===== config.mk =====
export PLATFORM = asap7
export DESIGN_NAME = mux3_rr_arbiter
export DESIGN_NICKNAME = d
export VERILOG_FILES = /design/src/rtl/mux3_rr_arbiter_pkg.sv /design/src/rtl/mux3_rr_arbiter_mux.sv /design/src/rtl/mux3_rr_arbiter.sv
export SDC_FILE = /design/constraint.sdc
export NUM_CORES = 1
export LEC_CHECK = 0
export BUFFER_PORTS_ARGS = -buffer_cell BUFx2_ASAP7_75t_R
export CAP_MARGIN = 25
export CORE_MARGIN = 1
export CORE_UTILIZATION = 40
export CORNER = WC
export CTS_BUF_LIST = BUFx8_ASAP7_75t_R
export CTS_CLUSTER_DIAMETER = 5
export DETAILED_ROUTE_END_ITERATION = 8
export PLACE_DENSITY_LB_ADDON = 0.05
export SETUP_SLACK_MARGIN = 2.0
export SYNTH_ARGS = -nofsm -noshare
export SYNTH_HDL_FRONTEND = slang
export SYNTH_SLANG_ARGS = --single-unit

===== constraint.sdc =====
# times in ps, capacitances in fF
create_clock -name clk -period 350 [get_ports clk]
set_clock_uncertainty 15 [all_clocks]
set_input_delay 70 -clock clk [delete_from_list [all_inputs] [get_ports clk]]
set_output_delay 70 -clock clk [all_outputs]
set_load 5 [all_outputs]

===== src/rtl/mux3_rr_arbiter_pkg.sv =====
// Shared definitions for the three-way round-robin arbiter: state encoding,
// idle select code and one-hot <-> index helpers.
package mux3_rr_arbiter_pkg;

  // Select code driven while no requester owns the datapath.
  localparam logic [1:0] SEL_IDLE = 2'b11;

  typedef enum logic {
    ST_IDLE  = 1'b0,
    ST_GRANT = 1'b1
  } arb_state_e;

  // Requester index -> one-hot grant vector (unknown index gives no grant).
  function automatic logic [2:0] idx_to_onehot(input logic [1:0] idx);
    logic [2:0] oh;
    case (idx)
      2'd0:    oh = 3'b001;
      2'd1:    oh = 3'b010;
      2'd2:    oh = 3'b100;
      default: oh = 3'b000;
    endcase
    return oh;
  endfunction

  // One-hot grant vector -> requester index (no owner gives SEL_IDLE).
  function automatic logic [1:0] onehot_to_idx(input logic [2:0] oh);
    logic [1:0] idx;
    case (oh)
      3'b001:  idx = 2'd0;
      3'b010:  idx = 2'd1;
      3'b100:  idx = 2'd2;
      default: idx = SEL_IDLE;
    endcase
    return idx;
  endfunction

endpackage


===== src/rtl/mux3_rr_arbiter_mux.sv =====
// Plain 3-to-1 data multiplexer; any select code other than 0..2 yields zero.
module mux_3to1_32bit #(
  parameter int WIDTH = 32
) (
  output logic [WIDTH-1:0] outp,
  input  logic [WIDTH-1:0] inp1,
  input  logic [WIDTH-1:0] inp2,
  input  logic [WIDTH-1:0] inp3,
  input  logic [1:0]       sel
);

  // Select one of the three inputs.
  always_comb begin
    outp = '0;
    case (sel)
      2'd0:    outp = inp1;
      2'd1:    outp = inp2;
      2'd2:    outp = inp3;
      default: outp = '0;
    endcase
  end

endmodule


===== src/rtl/mux3_rr_arbiter.sv =====
// Round-robin arbiter sharing one datapath between three requesters.
// A grant lasts up to MAX_BEATS accepted beats; each release is followed by
// one idle bubble cycle where the next owner is chosen.
module mux3_rr_arbiter
  import mux3_rr_arbiter_pkg::*;
#(
  parameter int WIDTH     = 32,
  parameter int MAX_BEATS = 4,
  parameter int CNT_W     = 3
) (
  input  logic             clk,
  input  logic             reset,
  input  logic [2:0]       req,
  input  logic [WIDTH-1:0] data0,
  input  logic [WIDTH-1:0] data1,
  input  logic [WIDTH-1:0] data2,
  output logic [2:0]       grant,
  output logic [2:0]       ack,
  output logic [1:0]       sel,
  output logic [WIDTH-1:0] out_data,
  output logic             out_valid,
  input  logic             out_ready
);

  arb_state_e       state_q, state_d;
  logic [2:0]       grant_q, grant_d;
  logic [1:0]       sel_q, sel_d;
  logic [1:0]       rr_ptr_q, rr_ptr_d;
  logic [CNT_W-1:0] beat_cnt_q, beat_cnt_d;

  logic             owner_req;
  logic             accept;
  logic             last_beat;
  logic [1:0]       owner_idx;
  logic [1:0]       release_ptr;
  logic [WIDTH-1:0] mux_out;

  // First requester at or after ptr in circular order 0->1->2->0.
  // A pointer of 3 cannot occur in normal operation and is read as 0.
  function automatic logic [1:0] rr_pick(input logic [2:0] r, input logic [1:0] ptr);
    logic [1:0] start;
    logic [2:0] rot;
    logic [1:0] off;
    logic [2:0] sum;
    start = (ptr == 2'b11) ? 2'd0 : ptr;
    // rot[k] is the request of the k-th candidate in search order
    case (start)
      2'd1:    rot = {r[0], r[2], r[1]};
      2'd2:    rot = {r[1], r[0], r[2]};
      default: rot = r;
    endcase
    if (rot[0])      off = 2'd0;
    else if (rot[1]) off = 2'd1;
    else             off = 2'd2;
    sum = {1'b0, start} + {1'b0, off};
    if (sum >= 3'd3) sum = sum - 3'd3;
    return sum[1:0];
  endfunction

  assign owner_idx   = onehot_to_idx(grant_q);
  assign release_ptr = (owner_idx == 2'd2) ? 2'd0 : owner_idx + 2'd1;
  assign owner_req   = |(grant_q & req);
  assign last_beat   = (beat_cnt_q == CNT_W'(MAX_BEATS - 1));

  // Reset wins over a beat in flight: nothing is offered or acknowledged.
  assign out_valid = (state_q == ST_GRANT) && owner_req && !reset;
  assign accept    = out_valid && out_ready;

  genvar gi;
  generate
    for (gi = 0; gi < 3; gi++) begin : g_ack
      assign ack[gi] = grant_q[gi] & accept;
    end
  endgenerate

  mux_3to1_32bit #(
    .WIDTH (WIDTH)
  ) u_mux (
    .outp (mux_out),
    .inp1 (data0),
    .inp2 (data1),
    .inp3 (data2),
    .sel  (sel_q)
  );

  assign out_data = (state_q == ST_IDLE) ? '0 : mux_out;
  assign grant    = grant_q;
  assign sel      = sel_q;

  // Next-state: pick a winner from IDLE, count beats and release from GRANT.
  always_comb begin
    state_d    = state_q;
    grant_d    = grant_q;
    sel_d      = sel_q;
    rr_ptr_d   = rr_ptr_q;
    beat_cnt_d = beat_cnt_q;
    case (state_q)
      ST_IDLE: begin
        if (|req) begin
          state_d    = ST_GRANT;
          sel_d      = rr_pick(req, rr_ptr_q);
          grant_d    = idx_to_onehot(rr_pick(req, rr_ptr_q));
          beat_cnt_d = '0;
        end
      end
      ST_GRANT: begin
        if (!owner_req || (accept && last_beat)) begin
          state_d    = ST_IDLE;
          grant_d    = 3'b000;
          sel_d      = SEL_IDLE;
          rr_ptr_d   = release_ptr;
          beat_cnt_d = '0;
        end else if (accept) begin
          beat_cnt_d = beat_cnt_q + 1'b1;
        end
      end
      default: begin
        state_d    = ST_IDLE;
        grant_d    = 3'b000;
        sel_d      = SEL_IDLE;
        beat_cnt_d = '0;
      end
    endcase
  end

  // State register with synchronous reset.
  always_ff @(posedge clk) begin
    if (reset) begin
      state_q    <= ST_IDLE;
      grant_q    <= 3'b000;
      sel_q      <= SEL_IDLE;
      rr_ptr_q   <= 2'd0;
      beat_cnt_q <= '0;
    end else begin
      state_q    <= state_d;
      grant_q    <= grant_d;
      sel_q      <= sel_d;
      rr_ptr_q   <= rr_ptr_d;
      beat_cnt_q <= beat_cnt_d;
    end
  end

endmodule


=== Word level (Yosys, flattened, before mapping) ===
Cells that the tools add are included.

* Register bits after elaboration: 11
* Input bits: 102
* Output and inout port bits: 41
* Logic and storage cells: 73

* Add/sub/neg operators: 4
* Order comparisons: 1
* Equality and inequality tests: 15
* Muxes and demuxes: 29
* Bitwise logic cells: 5
* Reduce and logical (&&, ||, !) cells: 14

{| class="wikitable"
|+ Operator list
! operator !! count
|-
| $pmux 32 s3 || 1
|-
| $mux 32 || 1
|-
| $mux 2 || 13
|-
| $mux 3 || 5
|-
| $pmux 3 s2 || 2
|-
| $eq 2x2->1 const B || 5
|-
| $pmux 3 s3 || 1
|-
| $pmux 2 s2 || 2
|-
| $eq 2x1->1 const B || 3
|-
| $eq 3x2->1 const B || 2
|-
| $pmux 2 s3 || 1
|-
| $reduce_and 2->1 || 3
|-
| $reduce_or 3->1 || 2
|-
| $logic_and 1x1->1 || 4
|-
| $logic_not 2->1 || 2
|-
| $ne 2x1->1 const B || 2
|-
| $add 2x2->3 || 1
|-
| $add 3x1->3 const B || 1
|-
| $and 1x1->1 || 3
|-
| $and 3x3->3 || 1
|-
| $eq 3x1->1 const B || 1
|-
| $eq 3x3->1 const B || 1
|-
| $ge 3x2->1 const B || 1
|-
| $ne 3x1->1 const B || 1
|-
| other kinds (7) || 9
|}

=== Depth between registers and ports, before layout ===
Gate-level depths: netlist (run 1).

* Depth in word-level cells: 19
* Gate-level depth with buffers: 7
* Gate-level depth less buffers: 5

=== Hierarchy ===
From an unflattened synthesis (run 1), not the netlist that was laid out.

* Cell total of the unflattened synthesis: 227
* Area total of the unflattened synthesis: 24.509 sq um

{| class="wikitable"
|+ Modules (own cells, without submodules)
! module !! times used !! cells each !! area each (sq um) !! sequential area each (sq um)
|-
| mux3_rr_arbiter || 1 || 116 || 12.772 || 3.208
|-
| mux_3to1_32bit || 1 || 111 || 11.737 || 0.000
|}

=== Least setup slack after synthesis (run 1) ===
No wires, ideal clock.

* Path type: register to output
* Start point: register sel_q[1] (netlist: sel[1])
* End point: output port out_data[10]
* Arrival: 327.0 ps
* Data required time: 265.0 ps
* Slack: -62.0 ps
* Stages on the path, launching flop included: 6
* Buffers on the path: 1
* Cell sequence: DFFHQNx1 INVx1 AND2x2 BUFx2 AO22x1 AND2x2

* Word-level cells in the longest chain between the ends: 3
* Elaborated cells on any way between the ends: 5
* Those cells by class: 2 x eq/ne; 2 x mux; 1 x reduce/logical

{| class="wikitable"
|+ Ends and longest elaborated chain
! element !! RTL line !! RTL
|-
| start, declared || mux3_rr_arbiter.sv:27 || <nowiki>logic [1:0] sel_q, sel_d;</nowiki>
|-
| start signal, assigned || mux3_rr_arbiter.sv:137 || <nowiki>sel_q <= sel_d;</nowiki>
|-
| $eq 2x2->1, or another cell as far along || mux3_rr_arbiter_mux.sv:15 || <nowiki>case (sel)</nowiki>
|-
| $pmux 32 s3 * || mux3_rr_arbiter_mux.sv:15 ||
|-
| $mux 32 * || mux3_rr_arbiter.sv:86 || <nowiki>assign out_data = (state_q == ST_IDLE) ? '0 : mux_out;</nowiki>
|-
| end, declared || mux3_rr_arbiter.sv:20 || <nowiki>output logic [WIDTH-1:0] out_data,</nowiki>
|}

Mark *: on every way between the ends. The rest lies on a longest branch, timed or not.

=== Worst setup path after layout (run 1) ===
* Start point: register sel_q[0] (netlist: sel[0])
* End point: output port out_data[14]

The elaborated chain is that of the path after synthesis.

==> impl_metrics.toml, run 1 <==
[synth]
postSynth.asyncResetShare_pct = 0
synth_area_leaders = "AND2x2 23%, AO22x1 17%, DFFHQNx1 13%"
synth-adder-area-share_pct = 0.531
syn_avg_cell_area_um2 = 0.107
ys_ff_latch = 11
synth_seq_area_share_pct = 13.0
post-synth-top-area-cell = "AND2x2"
synth.distinct_cells = 32
synthesis.nets = 333
synthSimpleGateAreaFrac_pct = 37.3
synth_top_flop_cell = "DFFHQNx1"
synth_warnings = 1
syn-instance-count = 231
synth_comb_area_leader = "compound AO/OA/AOI/OAI gates"
synth_area_um2 = 24.7
synth_top_area_share_pct = 23.4
synth_xor_area_share_pct = 0.708
synth_compound_area_share_pct = 38.3

[floorplanning]
pin_count = 143
die_x_um = 9.86
rows = 28
die_y_um = 9.86
initial_core_util_pct = 41.7
die-area_um2 = 97.2
core_area_um2 = 59.2

[clocking]
holdBufCountCts = 0
cts_buffer_depth = 2
clock-sinks = 11
cts_made_buffers = 3
cts_tree = "done"
clkTransAtPathRegs_ps = 17
root_buffer = "BUFx8"
htreeDepth = 1
insertion_delay_ps = 60

[critical_path]
crit_type = "reg -> out"
start_kind = "flip-flop"
worstPathMaxFanout = 16
cp-end-kind = "output port"
critPathSlowestCell = "DFFHQNx1"
max_stage_delay_ps = 104
crit_required_ps = 265
worstPathArrival_ps = 387
crit_chain = "BUFx6f, AND2x2, AO21x1, AO22x1, AND2x4, BUFx4f"

[worst_hold_path]
hold_class = "in -> reg"

[final_layout]
drive_above_1_share_pct = 71.4
final_nets = 501
fin_cells = 454
area_growth_pct = 77.2
num_antenna_cells = 0
seqCellArea_um2 = 3.21
fill_cells = 330
multi_input_area_um2 = 21.3

[detailed_routing]
first_iter_violations = 18
routedWlPerCell_um = 1.69
dr.pass1.iters = 3
drt_wl_total_um = 768
route.detailed.drc = 0
vias = 2767
antenna_left = 0
vias_per_cell = 6.09

[timing]
setup-tns-final_ps = -3999
rsz0062_at_grt = "true"
relSlewSlack_pct = 69.1
setup_ws_ps = -122
fmax_ghz = 2.12
slew_viol_final = 0
setup_viol = 39
period_needed_ps = 472
worst_pin_slew_ps = 98.9
finalHoldViolCount = 0
fin_crit_sh_pct = 135

[global_routing]
grt_start_max_net_pins = 33
grt_pass1_vias = 2746
grt_pass1_wl_um = 1220
grt-ovfl-total = 0
grt.total_usage_pct = 9.49

[status]
violations = "negative setup slack"
status = "complete, but fails checks"

[power]
total_power_mw = 0.190
p_leak_nw = 753
ir_drop_v = 0.00164
p_per_area_nw_per_um2 = 4330

[place]
numPortBuffers = 142
dp_hpwl_um = 626
gp_congestion = 0.546
dp_cells = 446

[run]
cap_violations = 0
[worst max-delay path: cells and delay by family, from the launching register on]
family                 cells  cell delay, ps
AND/OR/NAND/NOR            2              65
flip-flops                 1             103
buffers and inverters      2              82
AO/OA/AOI/OAI              2              74
[placed cells by master (no fill, tap or decap)]
master / n
AND2x2: 30
AND2x4: 35
AND2x6: 1
AND3x1: 3
AND4x1: 3
AND4x2: 1
AO211x2: 1
AO21x1: 35
AO222x2: 1
AO22x1: 30
AO22x2: 2
AO31x2: 1
AOI21x1: 1
BUFx12f: 1
BUFx2: 129
BUFx3: 11
BUFx4f: 15
BUFx6f: 27
BUFx8: 3
DFFHQNx1: 11
INVx1: 6
INVx2: 7
INVx8: 1
MAJx2: 1
NAND2x1: 8
NAND2x2: 1
NOR2x1: 9
NOR2x2: 2
NOR3x1: 2
OA211x2: 2
OA21x2: 7
OA222x2: 1
OA31x2: 1
OAI21x1: 1
OR2x2: 2
OR3x1: 2
OR3x2: 1
OR4x1: 2
XOR2x1: 1
[timing repair]
item                       4_1_cts  5_1_grt
setup endpoints to repair       38       43
resized for setup               96       12
setup buffers                    4        1
pin swaps                        5        4
[per-layer routing]
layer	global-route usage (%)	wire, um	vias to the layer above
M1	-	-	1138
M2	19.9	277	1342
M3	18.5	345	206
M4	3.00	79	81
M5	4.90	66	0
M6	0	0	0
M7	0	0	-
[stage by stage]
stage	setup slack (ps)	hold WS [ps]	cell area (um2)	util, %
5_1_grt	-131	65.5	43.8	74.0
3_5_place_dp	-65.5	99.6	40.2	67.8
6_report	-122	63.7	43.8	74.0
2_1_floorplan	-27.4	70.5	27.0	-
4_1_cts	-122	64.2	43.4	73.3
3_3_place_gp	-61.5	97.8	40.2	67.8
[registers in the layout, summed over array words and instances, names as in the netlist]
name,count
grant,3
rr_ptr_q,2
sel,2
beat_cnt_q,3
state_q,1
[logic make-up after synthesis]
kind of cell / after synthesis
simple gates: 102
buf+inv: 33
xor+xnor: 1
flops: 11
compound gates: 83
fa+ha+maj: 1
[path summary, 6_finish.rpt]
path                                            startpoint                         end  slack, ps  cells past startpoint
worst max-delay path                   sel[0]$_SDFFE_PP1P_                out_data[14]       -122                      6
worst min-delay path                                 reset       grant[2]$_SDFFE_PP0P_         64                      3
worst max register to register       grant[2]$_SDFFE_PP0P_    rr_ptr_q[1]$_SDFFE_PP0P_         -6                      7
worst min register to register  beat_cnt_q[0]$_SDFFE_PP0P_  beat_cnt_q[0]$_SDFFE_PP0P_        116                      3
[synthesized netlist by cell type (all sizes together) (2+ instances only)]
library cell,n
OR3,3
OA21,7
BUF,20
OR2,2
OR4,2
AO21,35
AND4,4
AND3,3
AND2,66
INV,13
NOR2,11
NAND2,9
OA211,2
AO22,32
NOR3,2
DFFHQN,11
[cell type report]
| cell class | instances | share of cell area (%) |
|---|---|---|
| Tap cell | 56 | 3.73 |
| Multi-Input combinational cell | 187 | 48.6 |
| Inverter | 13 | 1.76 |
| Timing Repair Buffer | 183 | 37.3 |
| Sequential cell | 11 | 7.32 |
| Clock inverter | 1 | 0.0999 |
| Clock buffer | 3 | 1.20 |
[report_power, final]
| part | internal [mW] | total [mW] | switching (mW) |
|---|---|---|---|
| Sequential | 0.0319 | 0.0337 | 0.00168 |
| Combinational | 0.0678 | 0.122 | 0.0537 |
| Clock | 0.0231 | 0.0339 | 0.0108 |
Power figures use the tool's default switching activity.
==> inputs of run 2 (changes only) <==
--- a/config.mk
+++ b/config.mk
@@ -8,9 +8,9 @@
 export BUFFER_PORTS_ARGS = -buffer_cell BUFx2_ASAP7_75t_R
 export CAP_MARGIN = 25
 export CORE_MARGIN = 1
-export CORE_UTILIZATION = 40
+export CORE_UTILIZATION = 47
 export CORNER = WC
-export CTS_BUF_LIST = BUFx8_ASAP7_75t_R
+export CTS_BUF_LIST = BUFx4_ASAP7_75t_R BUFx8_ASAP7_75t_R
 export CTS_CLUSTER_DIAMETER = 5
 export DETAILED_ROUTE_END_ITERATION = 8
 export PLACE_DENSITY_LB_ADDON = 0.05
==> constraint.sdc (replaced) <==
# times in ps, capacitances in fF
create_clock -name clk -period 610 [get_ports clk]
set_clock_uncertainty 15 [all_clocks]
set_input_delay 122 -clock clk [delete_from_list [all_inputs] [get_ports clk]]
set_output_delay 122 -clock clk [all_outputs]
set_load 5 [all_outputs]
==> run 2 against run 1 <==
The run now ends clean. Register-to-register slack better by 210 ps. Critical path depth unchanged. Sequential power decreased by 41%. First-iteration DRC count increased to 3.6 times the previous value. Sequential share of layout area rose by 1.7 points. Critical endpoint is now out_data[23].
==> impl_metrics.toml, run 2 (synthesis gave the netlist of run 1 again) <==
[place]
numPortBuffers = 142
dpl_cell_area_um2 = 35.1
gp_congestion = 0.551
dp_hpwl_um = 587

[detailed_routing]
vias_per_cell = 6.25
antenna_left = 0
dr.pass1.iters = 4
routedWlPerCell_um = 1.73
drt_wl_total_um = 716
wl_m2_um = 254
vias = 2580
dr_wl_m4_um = 91
route.detailed.drc = 0
m3_length_um = 298
first_iter_violations = 65

[critical_path]
worstPathArrival_ps = 446
crit_type = "reg -> out"
crit_family = "buffers and inverters"
max_stage_delay_ps = 107
critPathLaunch = "sel[0]$_SDFFE_PP1P_"
crit_chain = "BUFx3, AND2x2, AO21x1, AO22x1, AND2x2, BUFx2"
crit_buf_inv = 2
cp-end-kind = "output port"
worstPathMaxFanout = 28
crit_required_ps = 473
r2r-start = "state_q$_SDFF_PP0_"
cp_common_cell = "AND2x2"
critPathSlowestCell = "DFFHQNx1"
start_kind = "flip-flop"

[global_routing]
grt_pass1_wl_um = 1150
grt-ovfl-total = 0
grt_start_max_net_pins = 35
grt.total_usage_pct = 10.2
grt_pass1_vias = 2561

[timing]
setup-tns-final_ps = 0
fmax_ghz = 1.72
rsz0062_at_grt = "false"
finalHoldViolCount = 0
relSlewSlack_pct = 43.9
period_needed_ps = 583
setup_viol = 0
slew_viol_final = 0
fin_crit_sh_pct = 95.5
worst_pin_slew_ps = 180

[final_layout]
fin_util_pct = 70.3
layout.cells.most_common_list = "145 x BUFx2, 66 x AND2x2, 35 x AO21x1, 32 x AO22x1"
multi_input_area_um2 = 19.0
final_common_cell = "BUFx2"
area_growth_pct = 43.5
drive_above_1_share_pct = 65.9
fill_cells = 330
final_nets = 464
seqCellArea_um2 = 3.21
design_area_um2 = 35.5
num_antenna_cells = 0

[clocking]
htreeDepth = 1
clkTransAtPathRegs_ps = 26
holdBufCountCts = 0
cts_buffer_depth = 2
root_buffer = "BUFx4"
postCtsSetupBuffers = 0
cts_tree = "done"
insertion_delay_ps = 70
clock-sinks = 11
cts_made_buffers = 3
post_cts_resized = 0

[floorplanning]
pin_count = 143
initial_core_util_pct = 49.0
rows = 26
die_y_um = 9.25
die-area_um2 = 85.6
core_area_um2 = 50.4
die_x_um = 9.25

[run]
cap_violations = 0

[worst_hold_path]
hold_class = "in -> reg"
min_from = "reset"

[power]
ir_drop_v = 0.000754
total_power_mw = 0.0855
p_per_area_nw_per_um2 = 2410
p_leak_nw = 493

[status]
status = "finished, final reports clean"
==> run 2: stage by stage <==
step	setup WS, ps	hold WS (ps)	cells
2_1_floorplan	145	88.4	231
3_3_place_gp	89.6	93.6	409
3_5_place_dp	87.3	97.3	409
4_1_cts	8.07	79.8	413
5_1_grt	12.4	79.0	413
6_report	27.5	79.4	413
==> run 2: cell type report <==
| class | instances | area share (%) |
|---|---|---|
| clock buffer | 3 | 0.863 |
| clock inverter | 1 | 0.164 |
| inverter | 13 | 1.97 |
| multi-input combinational | 187 | 53.6 |
| sequential | 11 | 9.05 |
| tap | 52 | 4.28 |
| timing repair buffer | 146 | 30.1 |
==> run 2: worst register-to-register path: stages (launching register included) <==
cell      delay (ps)
DFFHQNx1         121
INVx1             33
BUFx2             73
OA21x2            65
AND4x1            52
OA21x2            33
==> run 2: layer usage <==
layer	global-route usage, %	vias to the layer above	part of all wire, %
M6	0	0	0
M2	21.4	1239	35
M7	0	-	0
M4	4.49	76	13
M1	-	1064	-
M5	5.97	0	9.9
M3	18.6	201	42
==> run 2: path summary, 6_finish.rpt <==
path	slack [ps]	to	cells past startpoint
min	79	grant[2]$_SDFFE_PP0P_	2
min reg2reg	96	sel[1]$_SDFFE_PP1P_	3
max reg2reg	203	rr_ptr_q[0]$_SDFFE_PP0P_	5
max	27	out_data[23]	6
==> run 2: report_power, final <==
| part | total [mW] | switching, mW | internal (mW) | leakage [nW] |
|---|---|---|---|---|
| clock network | 0.0133 | 0.00605 | 0.00723 | 5.66 |
| registers | 0.0199 | 0.00162 | 0.0182 | 30.2 |
| logic | 0.0523 | 0.0250 | 0.0269 | 457 |
| total | 0.0855 | 0.0326 | 0.0523 | 493 |
==> inputs of run 3 (changes only) <==
--- a/config.mk
+++ b/config.mk
@@ -14,6 +14,7 @@
 export CTS_CLUSTER_DIAMETER = 5
 export DETAILED_ROUTE_END_ITERATION = 8
 export PLACE_DENSITY_LB_ADDON = 0.05
+export REMOVE_ABC_BUFFERS = 1
 export SETUP_SLACK_MARGIN = 2.0
 export SYNTH_ARGS = -nofsm -noshare
 export SYNTH_HDL_FRONTEND = slang
==> run 3 against run 2 <==
Non-clock buffer count shrank 1. Highest routed layer unchanged. Combinational power hardly changed. Largest power group unchanged. Critical endpoint unchanged. Wire length rose by 3.2%. Cell area up 0.58%. Sequential power up 3%. Die area did not move. Critical path type unchanged. Worst setup slack gained 1.7 ps. Hold slack improved by 0.93 ps. Sequential cell count did not move.
==> impl_metrics.toml, run 3 (synthesis gave the netlist of run 1 again) <==
[status]
status = "finished, final reports clean"

[final_layout]
area_growth_pct = 44.3
drive_above_1_share_pct = 66.1
seqCellArea_um2 = 3.22
final_nets = 463
layout.cells.most_common_list = "143 x BUFx2, 65 x AND2x2, 35 x AO21x1, 32 x AO22x1, 11 x NOR2x1"
fill_cells = 311
multi_input_area_um2 = 19.1
final_common_cell = "BUFx2"
num_antenna_cells = 0

[clocking]
insertion_delay_ps = 68
root_buffer = "BUFx4"
htreeDepth = 1
cts_buffer_depth = 2
clkTransAtPathRegs_ps = 24
clock-sinks = 11
cts_tree = "done"
cts_made_buffers = 3
holdBufCountCts = 0
postCtsSetupBuffers = 0

[power]
ir_drop_v = 0.000976
p_per_area_nw_per_um2 = 2460
total_power_mw = 0.0879
p_leak_nw = 500

[detailed_routing]
antenna_left = 0
route.detailed.drc = 0
vias = 2598
first_iter_violations = 65
drt_wl_total_um = 739
dr.pass1.iters = 4
vias_per_cell = 6.31
routedWlPerCell_um = 1.79

[worst_hold_path]
hold_class = "in -> reg"

[critical_path]
start_kind = "flip-flop"
worstPathArrival_ps = 444
worstPathMaxFanout = 22
crit_required_ps = 473
crit_type = "reg -> out"
cp-end-kind = "output port"

[timing]
finalHoldViolCount = 0
period_needed_ps = 581
rsz0062_at_grt = "false"
relSlewSlack_pct = 56.5
hold_ws_ps = 80.3
setup_viol = 0
setup-tns-final_ps = 0
fin_crit_sh_pct = 95.2
fmax_ghz = 1.72
slew_viol_final = 0
worst_pin_slew_ps = 139

[floorplanning]
die_x_um = 9.25
initial_core_util_pct = 49.0
core_area_um2 = 50.4
rows = 26
die-area_um2 = 85.6
pin_count = 143
die_y_um = 9.25

[place]
dp_hpwl_um = 604
numPortBuffers = 142
gp_congestion = 0.576

[global_routing]
grt_pass1_vias = 2443
grt-ovfl-total = 0
grt_pass1_wl_um = 1160
grt_start_max_net_pins = 35
grt.total_usage_pct = 10.3

[run]
cap_violations = 0
[run 3: per-stage QoR]
| stage | instance area [um2] | cells | setup WS (ps) | util [%] |
|---|---|---|---|---|
| final | 35.7 | 412 | 29.2 | 70.7 |
| after global placement | 35.2 | 408 | 74.1 | 69.7 |
| after floorplan | 22.9 | 211 | -43.3 | - |
| after global routing | 35.7 | 412 | 17.7 | 70.7 |
| after CTS | 35.6 | 412 | 9.23 | 70.6 |
| after detailed placement | 35.2 | 408 | 68.7 | 69.7 |
[run 3: power by group]
group | switching, mW | internal [mW] | total, mW
Combinational | 0.0249 | 0.0272 | 0.0526
Clock | 0.00574 | 0.00915 | 0.0149
Sequential | 0.00204 | 0.0183 | 0.0204
[run 3: final timing paths]
check                                           startpoint                         end  slack, ps  cells after the start
worst max-delay path                   sel[0]$_SDFFE_PP1P_                out_data[23]         29                      6
worst min-delay path                                 reset       grant[2]$_SDFFE_PP0P_         80                      2
worst max register to register          state_q$_SDFF_PP0_    rr_ptr_q[0]$_SDFFE_PP0P_        228                      4
worst min register to register  beat_cnt_q[1]$_SDFFE_PP0P_  beat_cnt_q[1]$_SDFFE_PP0P_         98                      2
[run 3: timing repair]
action                     4_1_cts  5_1_grt
gates resized for setup          1        3
setup endpoints to repair       32       32
hold endpoints to repair         0        0
[run 3: cell type report]
class | count | area share, %
clock buffers | 4 | 1.14
inverters | 13 | 2.04
multi-input cells | 187 | 53.5
flip-flops and latches | 11 | 9.04
well taps | 52 | 4.25
repair buffers | 145 | 30.0
[run 3: layer usage]
metal | vias to the layer above | global-route usage, % | routed length [um]
M7 | - | 0 | 0
M6 | 0 | 0 | 0
M5 | 0 | 5.72 | 72
M4 | 81 | 4.49 | 91
M3 | 220 | 18.6 | 318
M2 | 1235 | 21.7 | 256
M1 | 1062 | - | -
[run 3: worst max-delay path, stage by stage, from the launching register on]
cell,delay [ps]
DFFHQNx2,134
BUFx6f,57
AND2x2,38
AO21x1,31
AO22x1,39
AND2x2,30
BUFx2,41
